===== config.mk =====
export PLATFORM = asap7
export DESIGN_NAME = branch_resolve_ctrl
export DESIGN_NICKNAME = d
export VERILOG_FILES = /design/src/rtl/branch_resolve_ctrl_pkg.sv /design/src/rtl/branch_hazard_detect.sv /design/src/rtl/branch_resolve_ctrl.sv
export SDC_FILE = /design/constraint.sdc
export NUM_CORES = 1
export LEC_CHECK = 0
export ABC_AREA = 1
export BUFFER_PORTS_ARGS = -buffer_cell BUFx2_ASAP7_75t_R
export CAP_MARGIN = 0
export CORE_MARGIN = 1
export CORE_UTILIZATION = 59
export CORNER = BC
export DETAILED_ROUTE_END_ITERATION = 12
export GPL_ROUTABILITY_DRIVEN = 0
export PLACE_DENSITY_LB_ADDON = 0.1
export SLEW_MARGIN = 0
export SYNTH_ARGS = -nofsm -noshare
export SYNTH_HDL_FRONTEND = slang
export SYNTH_HIERARCHICAL = 1
export SYNTH_MINIMUM_KEEP_SIZE = 0
export SYNTH_SLANG_ARGS = --single-unit

===== constraint.sdc =====
# times in ps, capacitances in fF
create_clock -name i_clk -period 340 [get_ports i_clk]
set_clock_uncertainty 10 [all_clocks]
set_input_delay 34 -clock i_clk [delete_from_list [all_inputs] [get_ports i_clk]]
set_output_delay 34 -clock i_clk [all_outputs]
set_load 2 [all_outputs]

===== src/rtl/branch_resolve_ctrl_pkg.sv =====
// -----------------------------------------------------------------------------
// branch_resolve_ctrl_pkg
// Purpose : shared definitions for ID-stage branch resolution: branch type
//           codes, comparator operand forward-select codes, FSM state codes
//           and a helper telling which branch types read rt.
// Ports   : none (package)
// -----------------------------------------------------------------------------
package branch_resolve_ctrl_pkg;

  typedef enum logic [2:0] {
    BR_NONE = 3'd0,
    BR_BEQ  = 3'd1,
    BR_BNE  = 3'd2,
    BR_BGEZ = 3'd3,
    BR_BGTZ = 3'd4
  } br_type_e;

  typedef enum logic [1:0] {
    FWD_RF    = 2'd0,  // register file value
    FWD_EXMEM = 2'd1,  // EX/MEM result (producer now in MEM, not a load)
    FWD_MEMWB = 2'd2   // MEM/WB result (producer now in WB)
  } fwd_sel_e;

  typedef enum logic [1:0] {
    ST_IDLE    = 2'd0,
    ST_WAIT    = 2'd1,
    ST_RESOLVE = 2'd2
  } state_e;

  // BEQ/BNE compare rs against rt; BGEZ/BGTZ look at rs only.
  function automatic logic br_uses_rt(input logic [2:0] br_type);
    return (br_type == BR_BEQ) || (br_type == BR_BNE);
  endfunction

endpackage


===== src/rtl/branch_hazard_detect.sv =====
// -----------------------------------------------------------------------------
// branch_hazard_detect
// Purpose : combinational hazard check for a branch resolved in ID. Works out
//           how many stall cycles are needed before rs/rt can be forwarded to
//           the comparator, and which forwarding path feeds each operand.
// Ports   :
//   i_br_type            branch type (BR_* code)
//   i_rs, i_rt           ID source registers
//   i_ex_regwrite/memread/rd    EX producer
//   i_mem_regwrite/memread/rd   MEM producer
//   i_wb_regwrite/rd            WB producer
//   o_need               stall cycles required (0..2)
//   o_fwd_a_sel          comparator operand 0 source (FWD_* code)
//   o_fwd_b_sel          comparator operand 1 source (FWD_* code)
// -----------------------------------------------------------------------------
module branch_hazard_detect
  import branch_resolve_ctrl_pkg::*;
#(
  parameter int RA_W = 5
) (
  input  logic [2:0]      i_br_type,
  input  logic [RA_W-1:0] i_rs,
  input  logic [RA_W-1:0] i_rt,
  input  logic            i_ex_regwrite,
  input  logic            i_ex_memread,
  input  logic [RA_W-1:0] i_ex_rd,
  input  logic            i_mem_regwrite,
  input  logic            i_mem_memread,
  input  logic [RA_W-1:0] i_mem_rd,
  input  logic            i_wb_regwrite,
  input  logic [RA_W-1:0] i_wb_rd,
  output logic [1:0]      o_need,
  output logic [1:0]      o_fwd_a_sel,
  output logic [1:0]      o_fwd_b_sel
);

  logic [RA_W-1:0] w_src      [2];
  logic [1:0]      w_need_src [2];
  logic [1:0]      w_fwd_src  [2];
  logic [1:0]      w_need_b;

  assign w_src[0] = i_rs;
  assign w_src[1] = i_rt;

  genvar gi;
  generate
    for (gi = 0; gi < 2; gi++) begin : g_src
      logic w_nz;
      logic w_ex_hit;
      logic w_mem_hit;
      logic w_wb_hit;

      // r0 is hardwired zero, so a write to it is never a real dependency.
      assign w_nz      = |w_src[gi];
      assign w_ex_hit  = w_nz & i_ex_regwrite  & (i_ex_rd  == w_src[gi]);
      assign w_mem_hit = w_nz & i_mem_regwrite & (i_mem_rd == w_src[gi]);
      assign w_wb_hit  = w_nz & i_wb_regwrite  & (i_wb_rd  == w_src[gi]);

      // The youngest producer decides: a load in EX needs two cycles to reach
      // WB, an ALU op in EX or a load in MEM needs one.
      assign w_need_src[gi] = w_ex_hit ? (i_ex_memread ? 2'd2 : 2'd1)
                            : ((w_mem_hit & i_mem_memread) ? 2'd1 : 2'd0);

      // A load in MEM has no data yet, so fall through to an older WB copy.
      assign w_fwd_src[gi] = (w_mem_hit & ~i_mem_memread) ? FWD_EXMEM
                           : w_wb_hit                     ? FWD_MEMWB
                           :                                FWD_RF;
    end
  endgenerate

  assign w_need_b    = br_uses_rt(i_br_type) ? w_need_src[1] : 2'd0;
  assign o_need      = (w_need_src[0] > w_need_b) ? w_need_src[0] : w_need_b;
  assign o_fwd_a_sel = w_fwd_src[0];
  assign o_fwd_b_sel = w_fwd_src[1];

endmodule


===== src/rtl/branch_resolve_ctrl.sv =====
// -----------------------------------------------------------------------------
// branch_resolve_ctrl
// Purpose : sequences ID-stage branch resolution. Stalls the front end until
//           the branch operands can be forwarded, then enables the matching
//           comparator and, if taken, drives PC select and IF flush for a
//           single commit cycle.
// Config  : BRANCH_PERF_EN adds saturating perf counters (branches committed,
//           branches taken, cycles with br_stall) and their output ports.
// Ports   :
//   i_clk, i_reset       clock, asynchronous active-high reset
//   i_id_valid           ID holds a valid instruction
//   i_br_type            BR_* code
//   i_rs, i_rt           ID source registers
//   i_ex_*/i_mem_*/i_wb_* producer info per stage
//   i_ext_stall          global freeze; nothing advances or commits
//   i_cmp_out            comparator result
//   o_beq..o_bgtz        one-hot comparator enables (resolve cycles only)
//   o_fwd_a_sel/b_sel    comparator operand sources
//   o_br_stall           hold PC and IF/ID, bubble into EX
//   o_pc_src_br          take branch target this cycle
//   o_if_flush           squash IF/ID this cycle
//   o_perf_*             perf counters (BRANCH_PERF_EN only)
// -----------------------------------------------------------------------------
module branch_resolve_ctrl
  import branch_resolve_ctrl_pkg::*;
#(
  parameter int RA_W  = 5,
  parameter int CNT_W = 2
`ifdef BRANCH_PERF_EN
  , parameter int PERF_W = 32
`endif
) (
  input  logic              i_clk,
  input  logic              i_reset,
  input  logic              i_id_valid,
  input  logic [2:0]        i_br_type,
  input  logic [RA_W-1:0]   i_rs,
  input  logic [RA_W-1:0]   i_rt,
  input  logic              i_ex_regwrite,
  input  logic              i_ex_memread,
  input  logic [RA_W-1:0]   i_ex_rd,
  input  logic              i_mem_regwrite,
  input  logic              i_mem_memread,
  input  logic [RA_W-1:0]   i_mem_rd,
  input  logic              i_wb_regwrite,
  input  logic [RA_W-1:0]   i_wb_rd,
  input  logic              i_ext_stall,
  input  logic              i_cmp_out,
  output logic              o_beq,
  output logic              o_bne,
  output logic              o_bgez,
  output logic              o_bgtz,
  output logic [1:0]        o_fwd_a_sel,
  output logic [1:0]        o_fwd_b_sel,
  output logic              o_br_stall,
  output logic              o_pc_src_br,
  output logic              o_if_flush
`ifdef BRANCH_PERF_EN
  , output logic [PERF_W-1:0] o_perf_branches
  , output logic [PERF_W-1:0] o_perf_taken
  , output logic [PERF_W-1:0] o_perf_stall_cycles
`endif
);

  logic [1:0]       w_need;
  logic [1:0]       w_fwd_a;
  logic [1:0]       w_fwd_b;
  state_e           r_state, w_state_next;
  logic [CNT_W-1:0] r_cnt, w_cnt_next;
  logic [2:0]       r_br_type, w_br_type_next;
  logic             w_is_br;
  logic             w_abort;
  logic             w_stall;
  logic             w_resolve;
  logic             w_run;
  logic             w_commit;

  branch_hazard_detect #(.RA_W(RA_W)) u_hazard (
    .i_br_type      (i_br_type),
    .i_rs           (i_rs),
    .i_rt           (i_rt),
    .i_ex_regwrite  (i_ex_regwrite),
    .i_ex_memread   (i_ex_memread),
    .i_ex_rd        (i_ex_rd),
    .i_mem_regwrite (i_mem_regwrite),
    .i_mem_memread  (i_mem_memread),
    .i_mem_rd       (i_mem_rd),
    .i_wb_regwrite  (i_wb_regwrite),
    .i_wb_rd        (i_wb_rd),
    .o_need         (w_need),
    .o_fwd_a_sel    (w_fwd_a),
    .o_fwd_b_sel    (w_fwd_b)
  );

  assign w_is_br = i_id_valid & (i_br_type != BR_NONE);
  // The stalled branch left ID (upstream flush or replacement): drop it.
  assign w_abort = ~i_id_valid | (i_br_type != r_br_type);

  // The IDLE cycle that detects the hazard is already the first stall cycle,
  // so the counter holds the stall cycles still to come after it. This makes
  // br_stall high for exactly `need` advancing cycles.
  always_comb begin
    w_state_next   = r_state;
    w_cnt_next     = r_cnt;
    w_br_type_next = r_br_type;
    w_stall        = 1'b0;
    w_resolve      = 1'b0;
    case (r_state)
      ST_IDLE: begin
        if (w_is_br) begin
          if (w_need == 2'd0) begin
            w_resolve = 1'b1;
          end else begin
            w_stall = 1'b1;
            if (!i_ext_stall) begin
              w_cnt_next     = CNT_W'(w_need - 2'd1);
              w_br_type_next = i_br_type;
              w_state_next   = (w_need == 2'd1) ? ST_RESOLVE : ST_WAIT;
            end
          end
        end
      end
      ST_WAIT: begin
        w_stall = 1'b1;
        if (w_abort) begin
          w_state_next = ST_IDLE;
          w_cnt_next   = '0;
        end else if (!i_ext_stall) begin
          if (r_cnt <= CNT_W'(1)) begin
            w_state_next = ST_RESOLVE;
            w_cnt_next   = '0;
          end else begin
            w_cnt_next = r_cnt - CNT_W'(1);
          end
        end
      end
      ST_RESOLVE: begin
        if (w_abort) begin
          w_state_next = ST_IDLE;
        end else begin
          w_resolve = 1'b1;
          if (!i_ext_stall) w_state_next = ST_IDLE;
        end
      end
      default: w_state_next = ST_IDLE;
    endcase
  end

  always_ff @(posedge i_clk or posedge i_reset) begin
    if (i_reset) begin
      r_state   <= ST_IDLE;
      r_cnt     <= '0;
      r_br_type <= BR_NONE;
    end else begin
      r_state   <= w_state_next;
      r_cnt     <= w_cnt_next;
      r_br_type <= w_br_type_next;
    end
  end

  // Outputs are forced low while reset is held so a stall in progress drops
  // without waiting for a clock edge.
  assign w_run    = ~i_reset;
  assign w_commit = w_run & w_resolve & ~i_ext_stall;

  assign o_beq       = w_run & w_resolve & (i_br_type == BR_BEQ);
  assign o_bne       = w_run & w_resolve & (i_br_type == BR_BNE);
  assign o_bgez      = w_run & w_resolve & (i_br_type == BR_BGEZ);
  assign o_bgtz      = w_run & w_resolve & (i_br_type == BR_BGTZ);
  assign o_fwd_a_sel = w_run ? w_fwd_a : 2'd0;
  assign o_fwd_b_sel = w_run ? w_fwd_b : 2'd0;
  assign o_br_stall  = w_run & w_stall;
  assign o_pc_src_br = w_commit & i_cmp_out;
  assign o_if_flush  = w_commit & i_cmp_out;

`ifdef BRANCH_PERF_EN
  logic [PERF_W-1:0] r_perf_branches;
  logic [PERF_W-1:0] r_perf_taken;
  logic [PERF_W-1:0] r_perf_stall_cycles;

  always_ff @(posedge i_clk or posedge i_reset) begin
    if (i_reset) begin
      r_perf_branches     <= '0;
      r_perf_taken        <= '0;
      r_perf_stall_cycles <= '0;
    end else begin
      if (w_commit && (r_perf_branches != '1))
        r_perf_branches <= r_perf_branches + PERF_W'(1);
      if (w_commit && i_cmp_out && (r_perf_taken != '1))
        r_perf_taken <= r_perf_taken + PERF_W'(1);
      if (w_stall && (r_perf_stall_cycles != '1))
        r_perf_stall_cycles <= r_perf_stall_cycles + PERF_W'(1);
    end
  end

  assign o_perf_branches     = r_perf_branches;
  assign o_perf_taken        = r_perf_taken;
  assign o_perf_stall_cycles = r_perf_stall_cycles;
`endif

endmodule


**Word-level counts from Yosys, hierarchy flattened**

Cells that the tools add are included.
Widths: inputs -> output; s select.

- Register bits: 7
- Word-level logic and storage cells: 105
- Bits of input ports: 38
- Output and inout port bits: 11

- Multiplexer cells: 37
- Equality and inequality tests: 20
- Add/sub/neg operators: 2
- Bitwise gates (word level): 31
- Reductions and logical operators: 10
- $lt $le $gt $ge: 2

Operator list:

| operator | count |
|---|---|
| $mux 2 | 26 |
| $eq 5x5->1 | 6 |
| $and 1x1->1 | 25 |
| $reduce_or 5->1 | 2 |
| $ne 3x3->1 const B | 3 |
| $mux 1 | 7 |
| $eq 3x2->1 const B | 2 |
| $ne 2x2->1 const B | 3 |
| $pmux 2 s3 | 1 |
| $reduce_and 6->1 | 1 |
| $not 1->1 | 5 |
| $reduce_and 5->1 | 1 |
| $eq 2x1->1 const B | 2 |
| $logic_not 2->1 | 2 |
| $pmux 1 s2 | 2 |
| $pmux 2 s2 | 1 |
| $reduce_and 4->1 | 1 |
| $sub 2x1->2 const B | 2 |
| $eq 3x1->1 const B | 1 |
| $eq 3x3->1 const B | 1 |
| $ne 3x3->1 | 1 |
| $reduce_bool 3->1 | 1 |
| $eq 2x2->1 const B | 1 |
| $gt 2x2->1 | 1 |
| other kinds (4) | 4 |

**Depth between registers and ports, before layout**

Gate-level depths: netlist of the first run.

- Word-level depth: 16
- Depth in mapped cells: 17
- Depth with buffers taken out: 17

**Modules after synthesis**

The synthesis of the first run kept the hierarchy.

Modules (own cells, without submodules):

| module | sequential area each (um^2) | instances | area each (um^2) | cells each |
|---|---|---|---|---|
| branch_hazard_detect | 0.000 | 1 | 12.218 | 107 |
| branch_resolve_ctrl | 2.654 | 1 | 11.547 | 97 |

**Least setup slack after synthesis of the first run**

OpenSTA, ideal clock, no wires.

- Path type: input to output
- Start point: in i_rs[4]
- End point: out o_pc_src_br
- Buffers on the path: 2
- Stages on the path: 15
- Data required time: 296.0 ps
- Slack: 63.8 ps
- Arrival: 232.2 ps
- Path through: BUFx6f -> INVx3 -> NAND2x2 -> NAND3x1 -> NOR2x2 -> NAND2x1 -> OAI21x1 -> NAND3x1 -> NAND2x2 -> OR2x2 -> NOR2x1 -> NAND2x1 -> AOI21x1 -> AND3x1 -> BUFx2

- Word-level cells in the longest chain between the ends: 15
- Elaborated cells on any way between the ends: 19
- Classes of those cells: order compare: 1; eq/ne: 2; mux: 6; bitwise: 8; reduce/logical: 2

RTL lines:

| what | line | source |
|---|---|---|
| start, declared | branch_resolve_ctrl.sv:37 | `input logic [RA_W-1:0] i_rs,` |
| $reduce_or 5->1 | branch_hazard_detect.sv:54 | `assign w_nz = \|w_src[gi];` |
| $and 1x1->1 (2 in series) | branch_hazard_detect.sv:56 | `assign w_mem_hit = w_nz & i_mem_regwrite & (i_mem_rd == w_src[gi]);` |
| $and 1x1->1 | branch_hazard_detect.sv:62 | `: ((w_mem_hit & i_mem_memread) ? 2'd1 : 2'd0);` |
| $mux 1 | branch_hazard_detect.sv:62 |  |
| $mux 2 (*) | branch_hazard_detect.sv:61 | `assign w_need_src[gi] = w_ex_hit ? (i_ex_memread ? 2'd2 : 2'd1)` |
| $gt 2x2->1 | branch_hazard_detect.sv:72 | `assign o_need = (w_need_src[0] > w_need_b) ? w_need_src[0] : w_need_b;` |
| $mux 2 (*) | branch_hazard_detect.sv:72 |  |
| via w_need[0] | branch_resolve_ctrl.sv:65 | `logic [1:0] w_need;` |
| $logic_not 2->1 (*) | branch_resolve_ctrl.sv:111 | `if (w_need == 2'd0) begin` |
| $mux 1 (*) | branch_resolve_ctrl.sv:111 |  |
| $mux 1 (*) | branch_resolve_ctrl.sv:110 | `if (w_is_br) begin` |
| $pmux 1 s2 (*) | branch_resolve_ctrl.sv:108 | `case (r_state)` |
| $and 1x1->1 (*) (2 in series) | branch_resolve_ctrl.sv:164 | `assign w_commit = w_run & w_resolve & ~i_ext_stall;` |
| $and 1x1->1 (*) | - |  |
| end, declared | branch_resolve_ctrl.sv:56 | `output logic o_pc_src_br,` |

The timed path passes the listed nets; every way through them passes the cells marked *.

**Worst setup path in the final report of the first run**

- Start point: in i_ex_rd[4]
- End point: out o_bgez

- Word-level cells in the longest chain between the ends: 12
- Elaborated cells on any way between the ends: 15
- Classes of those cells: order compare: 1; eq/ne: 2; mux: 7; bitwise: 4; reduce/logical: 1

RTL lines:

| what | line | source |
|---|---|---|
| start, declared | branch_resolve_ctrl.sv:41 | `input logic [RA_W-1:0] i_ex_rd,` |
| $eq 5x5->1 | branch_hazard_detect.sv:55 | `assign w_ex_hit = w_nz & i_ex_regwrite & (i_ex_rd == w_src[gi]);` |
| $and 1x1->1 | branch_hazard_detect.sv:55 |  |
| $mux 2 | branch_hazard_detect.sv:61 |  |
| $mux 2 | branch_hazard_detect.sv:71 | `assign w_need_b = br_uses_rt(i_br_type) ? w_need_src[1] : 2'd0;` |
| $gt 2x2->1 | branch_hazard_detect.sv:72 |  |
| $mux 2 (*) | branch_hazard_detect.sv:72 |  |
| via w_need[0] | branch_resolve_ctrl.sv:65 |  |
| $logic_not 2->1 (*) | branch_resolve_ctrl.sv:111 |  |
| $mux 1 (*) | branch_resolve_ctrl.sv:111 |  |
| $mux 1 (*) | branch_resolve_ctrl.sv:110 |  |
| $pmux 1 s2 (*) | branch_resolve_ctrl.sv:108 |  |
| $and 1x1->1 (*) (2 in series) | branch_resolve_ctrl.sv:168 | `assign o_bgez = w_run & w_resolve & (i_br_type == BR_BGEZ);` |
| end, declared | branch_resolve_ctrl.sv:51 | `output logic o_bgez,` |

Marks and branches as above.

==> results_dict.tcl, run 1 <==
set metrics [dict create \
    status "finished clean" \
    rsz0062_at_grt "no" \
    boundaryPins 49 \
    critPathSlowestCell "AND4x2" \
    dp.cells 300 \
    layout_min_cycle_time_ps 302 \
    drt-total-wl_um 431 \
    min_path_type "in -> async" \
    critPathMostFrequentCell "NOR2x1" \
    die_x_um 8.35 \
    design_area_um2 28.7 \
    required_ps 296 \
    p_leak_nw 17.9 \
    root_buffer "BUFx2" \
    cts_setup_buffers 0 \
    use_m3_pct 19.6 \
    synth.avg_cell_area_um2 0.116 \
    postCtsHoldBufs 0 \
    grt_max_degree 13 \
    r2r_start "r_state[1]" \
    max_stage_delay_ps 28 \
    rr_endpoint "r_cnt[1]" \
    hold_violations 0 \
    row_count 23 \
    antenna_cells 0 \
    peakVddDrop_mv 3.26 \
    portBuffers 48 \
    design.core.area_um2 39.2 \
    cp_top_family "simple AND/OR/NAND/NOR gates" \
    dr.first_iter.drc_count 14 \
    area_growth_pct 20.8 \
    arrival_ps 258 \
    slew_headroom_pct 79.6 \
    start_util_pct 60.6 \
    cts_made_buffers 3 \
    worstSkewPairLatency_ps 28 \
    start_kind "input pin" \
    criticalPathCategory "in -> out" \
    rrSetupSlack_ps 149 \
    grt_pass1_vias 1848 \
    cap_violations 0 \
    drc 0 \
    dp_hpwl_um 401 \
    utilization_pct 73.2 \
    yosys_warnings 33 \
    seq_area_frac_synth_pct 11.2 \
    grt_first_pass_wirelength_um 722 \
    setup_total_negative_slack_ps 0 \
    finalHoldWorstSlack_ps 11.1 \
    fillers 237 \
    period_share_pct 88.8 \
    fin_nets 297 \
    grt.total_usage_pct 8.19 \
    netlist_area_um2 23.8 \
    synth_cell_types 35 \
    via_per_inst 5.82 \
    power.density_nw_per_um2 9900 \
    ant_nets 0 \
    synth_cells 204 \
    critPathLaunch "i_ex_rd[4]" \
    cp_num_buf_inv 4 \
    worstSetupEndpointType "output port" \
    post_drt_wl_per_cell_um 1.42 \
    r2r_cells 6 \
    worst_pin_slew_ps 65.4 \
    ys_seq_elements 7 \
    busiest_layer "M3" \
    htreeDepth 1 \
    dieArea_um2 69.7 \
    placed_area_um2 28.4 \
    firstDrtPassIters 3 \
    die_h_um 8.35 \
    clock_sinks 7 \
    grt_remaining_overflow 0 \
    crit_fanout 5 \
    cts_tree "done" \
    cts_buffer_depth 2 \
    drive_above_1_share_pct 46.5 \
    path_cells "BUFx2, INVx1, NOR2x1, NOR2x1, NAND2x1, NOR2x2, INVx3, OAI21x1, NAND3x1, NAND2x2, OR2x2, NOR2x1, NAND2x1, AOI21x1, AND4x2, BUFx2" \
    ctsResizeCount 0 \
    grt_use_m2_pct 13.7 \
    vias 1770 \
    grt_util_m4_pct 2.54 \
    maxSlewViolCount 0 \
    setup_violations 0 \
    clock.fmax_mhz 3310 \
    clk_pin_slew_ps 11 \
    fin_cells 304 \
]
## cell usage after synthesis (all sizes together)
library cell | instances | area share (%)
OAI21 | 15 | 7.4
OR2 | 2 | 0.74
AND4 | 3 | 1.4
OR5 | 1 | 0.49
AO21 | 3 | 1.1
OA21 | 8 | 3.4
NOR2 | 32 | 14
DFFASRHQN | 7 | 11
NAND2 | 35 | 15
NAND3 | 8 | 6.0
AOI22 | 3 | 1.8
OA211 | 2 | 0.98
BUF | 4 | 1.9
AOI211 | 1 | 0.74
AOI21 | 9 | 4.4
AND5 | 1 | 0.49
XNOR2 | 14 | 9.5
TIEHI | 1 | 0.18
INV | 32 | 6.5
XOR2 | 9 | 6.3
AND3 | 6 | 2.7
AND2 | 7 | 2.8
OA22 | 1 | 0.61
## placed cells by master (no fill, tap or decap), types with 6 or more instances in the layout
master	instances
BUFx2	52
NAND2x2	8
NOR2x1	21
NAND2x1	27
AOI21x1	9
NOR2x2	11
AND2x2	6
XNOR2x2	13
TIEHIx1	7
DFFASRHQNx1	7
INVx1	25
NAND3x1	7
OAI21x1	15
OA21x2	8
## state kept, by name, summed over array words and instances, names as in the netlist
register	cells
r_br_type	3
r_cnt	2
r_state	2
## final cells by class
| class | count | area [um2] | share of cell area (%) |
|---|---|---|---|
| Sequential cell | 7 | 2.65 | 9.24 |
| Multi-Input combinational cell | 160 | 19.1 | 66.4 |
| Tap cell | 46 | 1.34 | 4.67 |
| Tie cell | 7 | 0.306 | 1.07 |
| Inverter | 32 | 1.55 | 5.38 |
| Timing Repair Buffer | 48 | 3.50 | 12.2 |
| Clock buffer | 4 | 0.292 | 1.02 |
## routing by layer
metal  routed length, um  vias up
M2                   134      918
M4                    34       29
M6                     0        0
M3                   235       84
M1                     -      739
M5                    28        0
M7                     0        -
## through the flow
step                setup slack [ps]  power [mW]
global placement                43.3       0.257
finish                          38.0       0.284
floorplan                       63.8       0.227
CTS                             39.1       0.285
global route                    31.2       0.294
detailed placement              39.3       0.258
## worst max path at each step
stage | slack (ps) | end | depth (start not counted)
floorplan | 64 | o_pc_src_br | 15
global placement | 43 | o_bgez | 16
detailed placement | 39 | o_beq | 16
CTS | 39 | o_beq | 16
global route | 31 | o_bgez | 16
finish | 38 | o_bgez | 16
## worst register-to-register path, stage delays in order (launching register included)
cell and delay (ps):
DFFASRHQNx1 57, INVx1 15, NOR2x1 19, NAND3x1 35
NOR2x2 15, OA21x2 21, NOR2x2 7
## where the power goes
part	leakage (nW)	switching (mW)	total, mW	internal [mW]
logic	16.9	0.112	0.197	0.0849
clock network	0.174	0.0117	0.0272	0.0155
registers	0.842	0.0131	0.0600	0.0470
## logic make-up after synthesis
logic type      Yosys count  synth area share (%)
compound gates           42                  20.5
xor+xnor                 23                  15.8
buf+inv                  36                  8.40
flops                     7                  11.2
other cells               1                 0.184
simple gates             95                  43.9
Note: power is estimated with default switching activity, not from simulation.
==> run 2: changes to the inputs <==
--- a/config.mk
+++ b/config.mk
@@ -13,7 +13,8 @@
 export CORNER = BC
 export DETAILED_ROUTE_END_ITERATION = 12
 export GPL_ROUTABILITY_DRIVEN = 0
-export PLACE_DENSITY_LB_ADDON = 0.1
+export GPL_TIMING_DRIVEN = 0
+export PLACE_DENSITY = 0.95
 export SLEW_MARGIN = 0
 export SYNTH_ARGS = -nofsm -noshare
 export SYNTH_HDL_FRONTEND = slang
==> results_dict.tcl, run 2 (synthesized netlist as in run 1, its figures left out) <==
set metrics [dict create \
    status "finished clean" \
    layout_commonest_cell "BUFx2" \
    boundaryPins 49 \
    use_m3_pct 19.9 \
    grt_first_pass_wirelength_um 770 \
    design.core.area_um2 39.2 \
    ant_nets 0 \
    required_ps 296 \
    drt-total-wl_um 448 \
    power.internal_uw 148 \
    largest_register_ffs 3 \
    max_stage_delay_ps 23 \
    top_register "r_br_type" \
    post_drt_wl_per_cell_um 1.46 \
    pwr-share-seq_pct 20.9 \
    dieArea_um2 69.7 \
    setup_violations 0 \
    period_share_pct 90.2 \
    root_buffer "BUFx2" \
    die_x_um 8.35 \
    postCtsHoldBufs 0 \
    rsz0062_at_grt "no" \
    start_util_pct 60.6 \
    top_regs "r_br_type x3, r_cnt x2, r_state x2" \
    clock_sinks 7 \
    arrival_ps 263 \
    layout_min_cycle_time_ps 307 \
    crit_fanout 5 \
    cts_buffer_depth 2 \
    utilization_pct 74.1 \
    fin_nets 300 \
    die_h_um 8.35 \
    ctsResizeCount 0 \
    clk_pin_slew_ps 11 \
    worstSkewPairLatency_ps 27 \
    final_cell_mix "52 x BUFx2, 27 x NAND2x1, 25 x INVx1, 21 x NOR2x1, 15 x OAI21x1" \
    clock.fmax_mhz 3260 \
    busiest_layer "M3" \
    grt_pass1_vias 1832 \
    grt.total_usage_pct 8.66 \
    dp_hpwl_um 416 \
    p_leak_nw 18.4 \
    start_kind "input pin" \
    grt_max_degree 13 \
    cts_setup_buffers 0 \
    worstSetupEndpointType "output port" \
    path_cells "BUFx2, INVx1, NOR2x1, NOR2x1, NAND2x1, NOR2x2, INVx3, OAI21x1, NAND3x1, NAND2x2, OR2x2, NOR2x1, NAND2x1, AOI21x1, AND3x1, BUFx2, BUFx2" \
    antenna_cells 0 \
    slew_headroom_pct 79.2 \
    grt_util_m4_pct 3.33 \
    firstDrtPassIters 2 \
    grt_remaining_overflow 0 \
    area_growth_pct 22.4 \
    peakVddDrop_mv 3.63 \
    vias 1814 \
    via_per_inst 5.91 \
    hold_violations 0 \
    htreeDepth 1 \
    portBuffers 47 \
    cts_made_buffers 3 \
    critPathSlowestCell "AND3x1" \
    row_count 23 \
    netSwitchingFraction_pct 48.1 \
    cap_violations 0 \
    setup_total_negative_slack_ps 0 \
    dr.first_iter.drc_count 21 \
    power_switching_uw 138 \
    min_path_type "in -> async" \
    p_clk_share_pct 9.4 \
    cts_tree "done" \
    drc 0 \
    pwr-share-comb_pct 69.8 \
    grt_use_m2_pct 15.6 \
    criticalPathCategory "in -> out" \
    power.density_nw_per_um2 9830 \
    worst_pin_slew_ps 66.4 \
    drive_above_1_share_pct 47.1 \
    maxSlewViolCount 0 \
]
==> run 2: power by group through the flow <==
stage	Clock, mW	Combinational, mW	Sequential, mW
2_1_floorplan	0	0.168	0.0589
3_3_place_gp	0	0.197	0.0598
3_5_place_dp	0	0.200	0.0604
4_1_cts	0.0274	0.200	0.0598
5_1_grt	0.0285	0.208	0.0605
6_report	0.0268	0.200	0.0597
==> run 2: per-layer routing <==
metal / vias to the layer above / wire, um / share of wire, %
M7: - / 0 / 0
M6: 0 / 0 / 0
M5: 0 / 17 / 3.8
M4: 16 / 50 / 11
M3: 96 / 235 / 52
M2: 951 / 145 / 32
M1: 751 / - / -
==> run 2: worst max-delay path, delay by kind of cell <==
family	cells	cell delay (ps)
buffers and inverters	5	62
and+or+nand+nor	10	138
AOI/OAI and AO/OA	2	26
==> run 2: final timing paths <==
path	endpoint	cells after the start	from	slack (ps)
min reg2reg	r_cnt[0]	2	r_cnt[0]	40
max	o_pc_src_br	17	i_ex_rd[4]	33
max in group asynchronous	r_br_type[2]	2	i_reset	295
min	r_state[0]	2	i_reset	12
min in group i_clk	r_br_type[2]	2	i_br_type[2]	18
max reg2reg	r_cnt[1]	8	r_state[1]	148
==> run 2: layout make-up <==
type	instances	area [um2]
tie	7	0.306
inverter	32	1.55
clock buffer	4	0.292
sequential	7	2.65
multi-input combinational	160	19.1
timing repair buffer	47	3.43
buffer	4	0.452
tap	46	1.34
fill	198	10.1
==> run 2: through the flow <==
| stage | hold WS [ps] | total power [mW] | setup slack (ps) | instances | instance area, um2 |
|---|---|---|---|---|---|
| 2_1_floorplan | 22.4 | 0.227 | 63.8 | 210 | 24.0 |
| 3_3_place_gp | 37.6 | 0.257 | 36.9 | 303 | 28.8 |
| 4_1_cts | 11.2 | 0.287 | 32.5 | 307 | 29.1 |
| 3_5_place_dp | 39.9 | 0.260 | 32.6 | 303 | 28.8 |
| 5_1_grt | 12.4 | 0.297 | 25.3 | 307 | 29.1 |
| 6_report | 11.5 | 0.286 | 33.2 | 307 | 29.1 |
==> run 3: changes to the inputs <==
--- a/config.mk
+++ b/config.mk
@@ -14,7 +14,7 @@
 export DETAILED_ROUTE_END_ITERATION = 12
 export GPL_ROUTABILITY_DRIVEN = 0
 export GPL_TIMING_DRIVEN = 0
-export PLACE_DENSITY = 0.95
+export PLACE_DENSITY = 0.88
 export SLEW_MARGIN = 0
 export SYNTH_ARGS = -nofsm -noshare
 export SYNTH_HDL_FRONTEND = slang
==> results_dict.tcl, run 3 (synthesized netlist as in run 1, its figures left out) <==
set metrics [dict create \
    layout_min_cycle_time_ps 306 \
    r2r_start "r_state[1]" \
    clk_pin_slew_ps 11 \
    criticalPathCategory "in -> out" \
    grt_first_pass_wirelength_um 742 \
    via_per_inst 5.79 \
    required_ps 296 \
    dr.first_iter.drc_count 10 \
    post_drt_wl_per_cell_um 1.37 \
    p_leak_nw 18.4 \
    design.core.area_um2 39.2 \
    start_kind "input pin" \
    worstSetupEndpointType "output port" \
    worst_pin_slew_ps 66.2 \
    dp.cells 303 \
    cts_made_buffers 3 \
    power.internal_uw 148 \
    start_util_pct 60.6 \
    ant_nets 0 \
    grt.total_usage_pct 8.20 \
    setup_total_negative_slack_ps 0 \
    fin_nets 300 \
    boundaryPins 49 \
    top_register "r_br_type" \
    grt_remaining_overflow 0 \
    wl_m3_um 215 \
    pwr-share-seq_pct 20.8 \
    ctsResizeCount 0 \
    fin_cells 307 \
    cts_tree "done" \
    clock_sinks 7 \
    cap_violations 0 \
    dieArea_um2 69.7 \
    clock.fmax_mhz 3260 \
    grt_max_degree 13 \
    row_count 23 \
    die_h_um 8.35 \
    root_buffer "BUFx2" \
    portBuffers 47 \
    grt_pass1_vias 1831 \
    status "finished clean" \
    wl_m4_um 44 \
    maxSlewViolCount 0 \
    rsz0062_at_grt "no" \
    drt-total-wl_um 420 \
    cts_buffer_depth 2 \
    cts_setup_buffers 0 \
    final-seq-area_um2 2.65 \
    p_clk_share_pct 9.4 \
    layout_commonest_cell "BUFx2" \
    vias 1776 \
    slew_headroom_pct 79.3 \
    worstSkewPairLatency_ps 27 \
    multi_input_area_um2 19.1 \
    postCtsHoldBufs 0 \
    pwr-share-comb_pct 69.8 \
    arrival_ps 262 \
    peakVddDrop_mv 3.45 \
    netSwitchingFraction_pct 47.9 \
    hold_violations 0 \
    htreeDepth 1 \
    period_share_pct 90.1 \
    critPathLaunch "i_rs[0]" \
    crit_fanout 6 \
    final_cell_mix "52 x BUFx2, 27 x NAND2x1, 25 x INVx1, 21 x NOR2x1, 15 x OAI21x1" \
    dp_hpwl_um 390 \
    area_growth_pct 22.4 \
    antenna_cells 0 \
    largest_register_ffs 3 \
    firstDrtPassIters 2 \
    power_switching_uw 136 \
    drc 0 \
    drive_above_1_share_pct 47.1 \
    setup_violations 0 \
    die_x_um 8.35 \
    min_path_type "in -> async" \
    top_regs "r_br_type x3, r_cnt x2, r_state x2" \
    power.density_nw_per_um2 9800 \
    m2Wirelength_um 144 \
    fillers 214 \
]
[run 3: cell counts in the layout (fill, tap and decap cells not counted)]
No cell type changed its count.
[run 3: critical path, cell delays in order]
cell     delay, ps
BUFx2           16
INVx2           15
NAND2x1         10
NAND3x1         18
NOR2x2          12
NAND2x1         12
OAI21x1         11
NAND3x1         14
NAND2x2         13
OR2x2           20
NOR2x1           9
NAND2x1          8
AOI21x1         16
AND3x1          23
BUFx2           14
BUFx2           14
[run 3: final cells by class]
class	count	area share (%)
multi-input combinational	160	65.6
timing repair buffer	47	11.8
sequential	7	9.12
inverter	32	5.31
tap	46	4.61
buffer	4	1.55
tie	7	1.05
clock buffer	4	1.00
[run 3: per-layer routing]
metal / track usage, % / vias to the layer above / part of all wire (%)
M1: - / 751 / -
M2: 15.4 / 914 / 34
M3: 18.2 / 93 / 51
M4: 3.27 / 18 / 10
M5: 2.73 / 0 / 3.8
M6: 0 / 0 / 0
M7: 0 / - / 0
[run 3: final timing paths]
check                               end  slack (ps)  cells past startpoint
setup / recovery            o_pc_src_br          34                     16
hold / removal             r_br_type[0]          11                      2
setup reg to reg               r_cnt[1]         148                      8
hold reg to reg                r_cnt[0]          38                      2
max in group asynchronous    r_state[0]         294                      2
min in group i_clk         r_br_type[2]          18                      2
[run 3: power groups by stage]
| stage | combinational (mW) | clock, mW | sequential (mW) |
|---|---|---|---|
| 2_1_floorplan | 0.168 | 0 | 0.0589 |
| 3_5_place_dp | 0.199 | 0 | 0.0601 |
| 5_1_grt | 0.208 | 0.0283 | 0.0600 |
| 6_report | 0.199 | 0.0268 | 0.0593 |
| 3_3_place_gp | 0.198 | 0 | 0.0598 |
| 4_1_cts | 0.200 | 0.0274 | 0.0594 |
[run 3: through the flow]
| stage | area, um2 | power (mW) | hold slack (ps) | worst slack [ps] | util [%] |
|---|---|---|---|---|---|
| after global placement | 28.8 | 0.257 | 37.7 | 36.4 | 73.4 |
| after detailed placement | 28.8 | 0.260 | 37.9 | 34.4 | 73.4 |
| after global routing | 29.1 | 0.296 | 12.2 | 25.4 | 74.1 |
| final | 29.1 | 0.285 | 11.5 | 33.7 | 74.1 |
| after CTS | 29.1 | 0.286 | 11.2 | 34.7 | 74.1 |
| after floorplan | 24.0 | 0.227 | 22.4 | 63.8 | - |
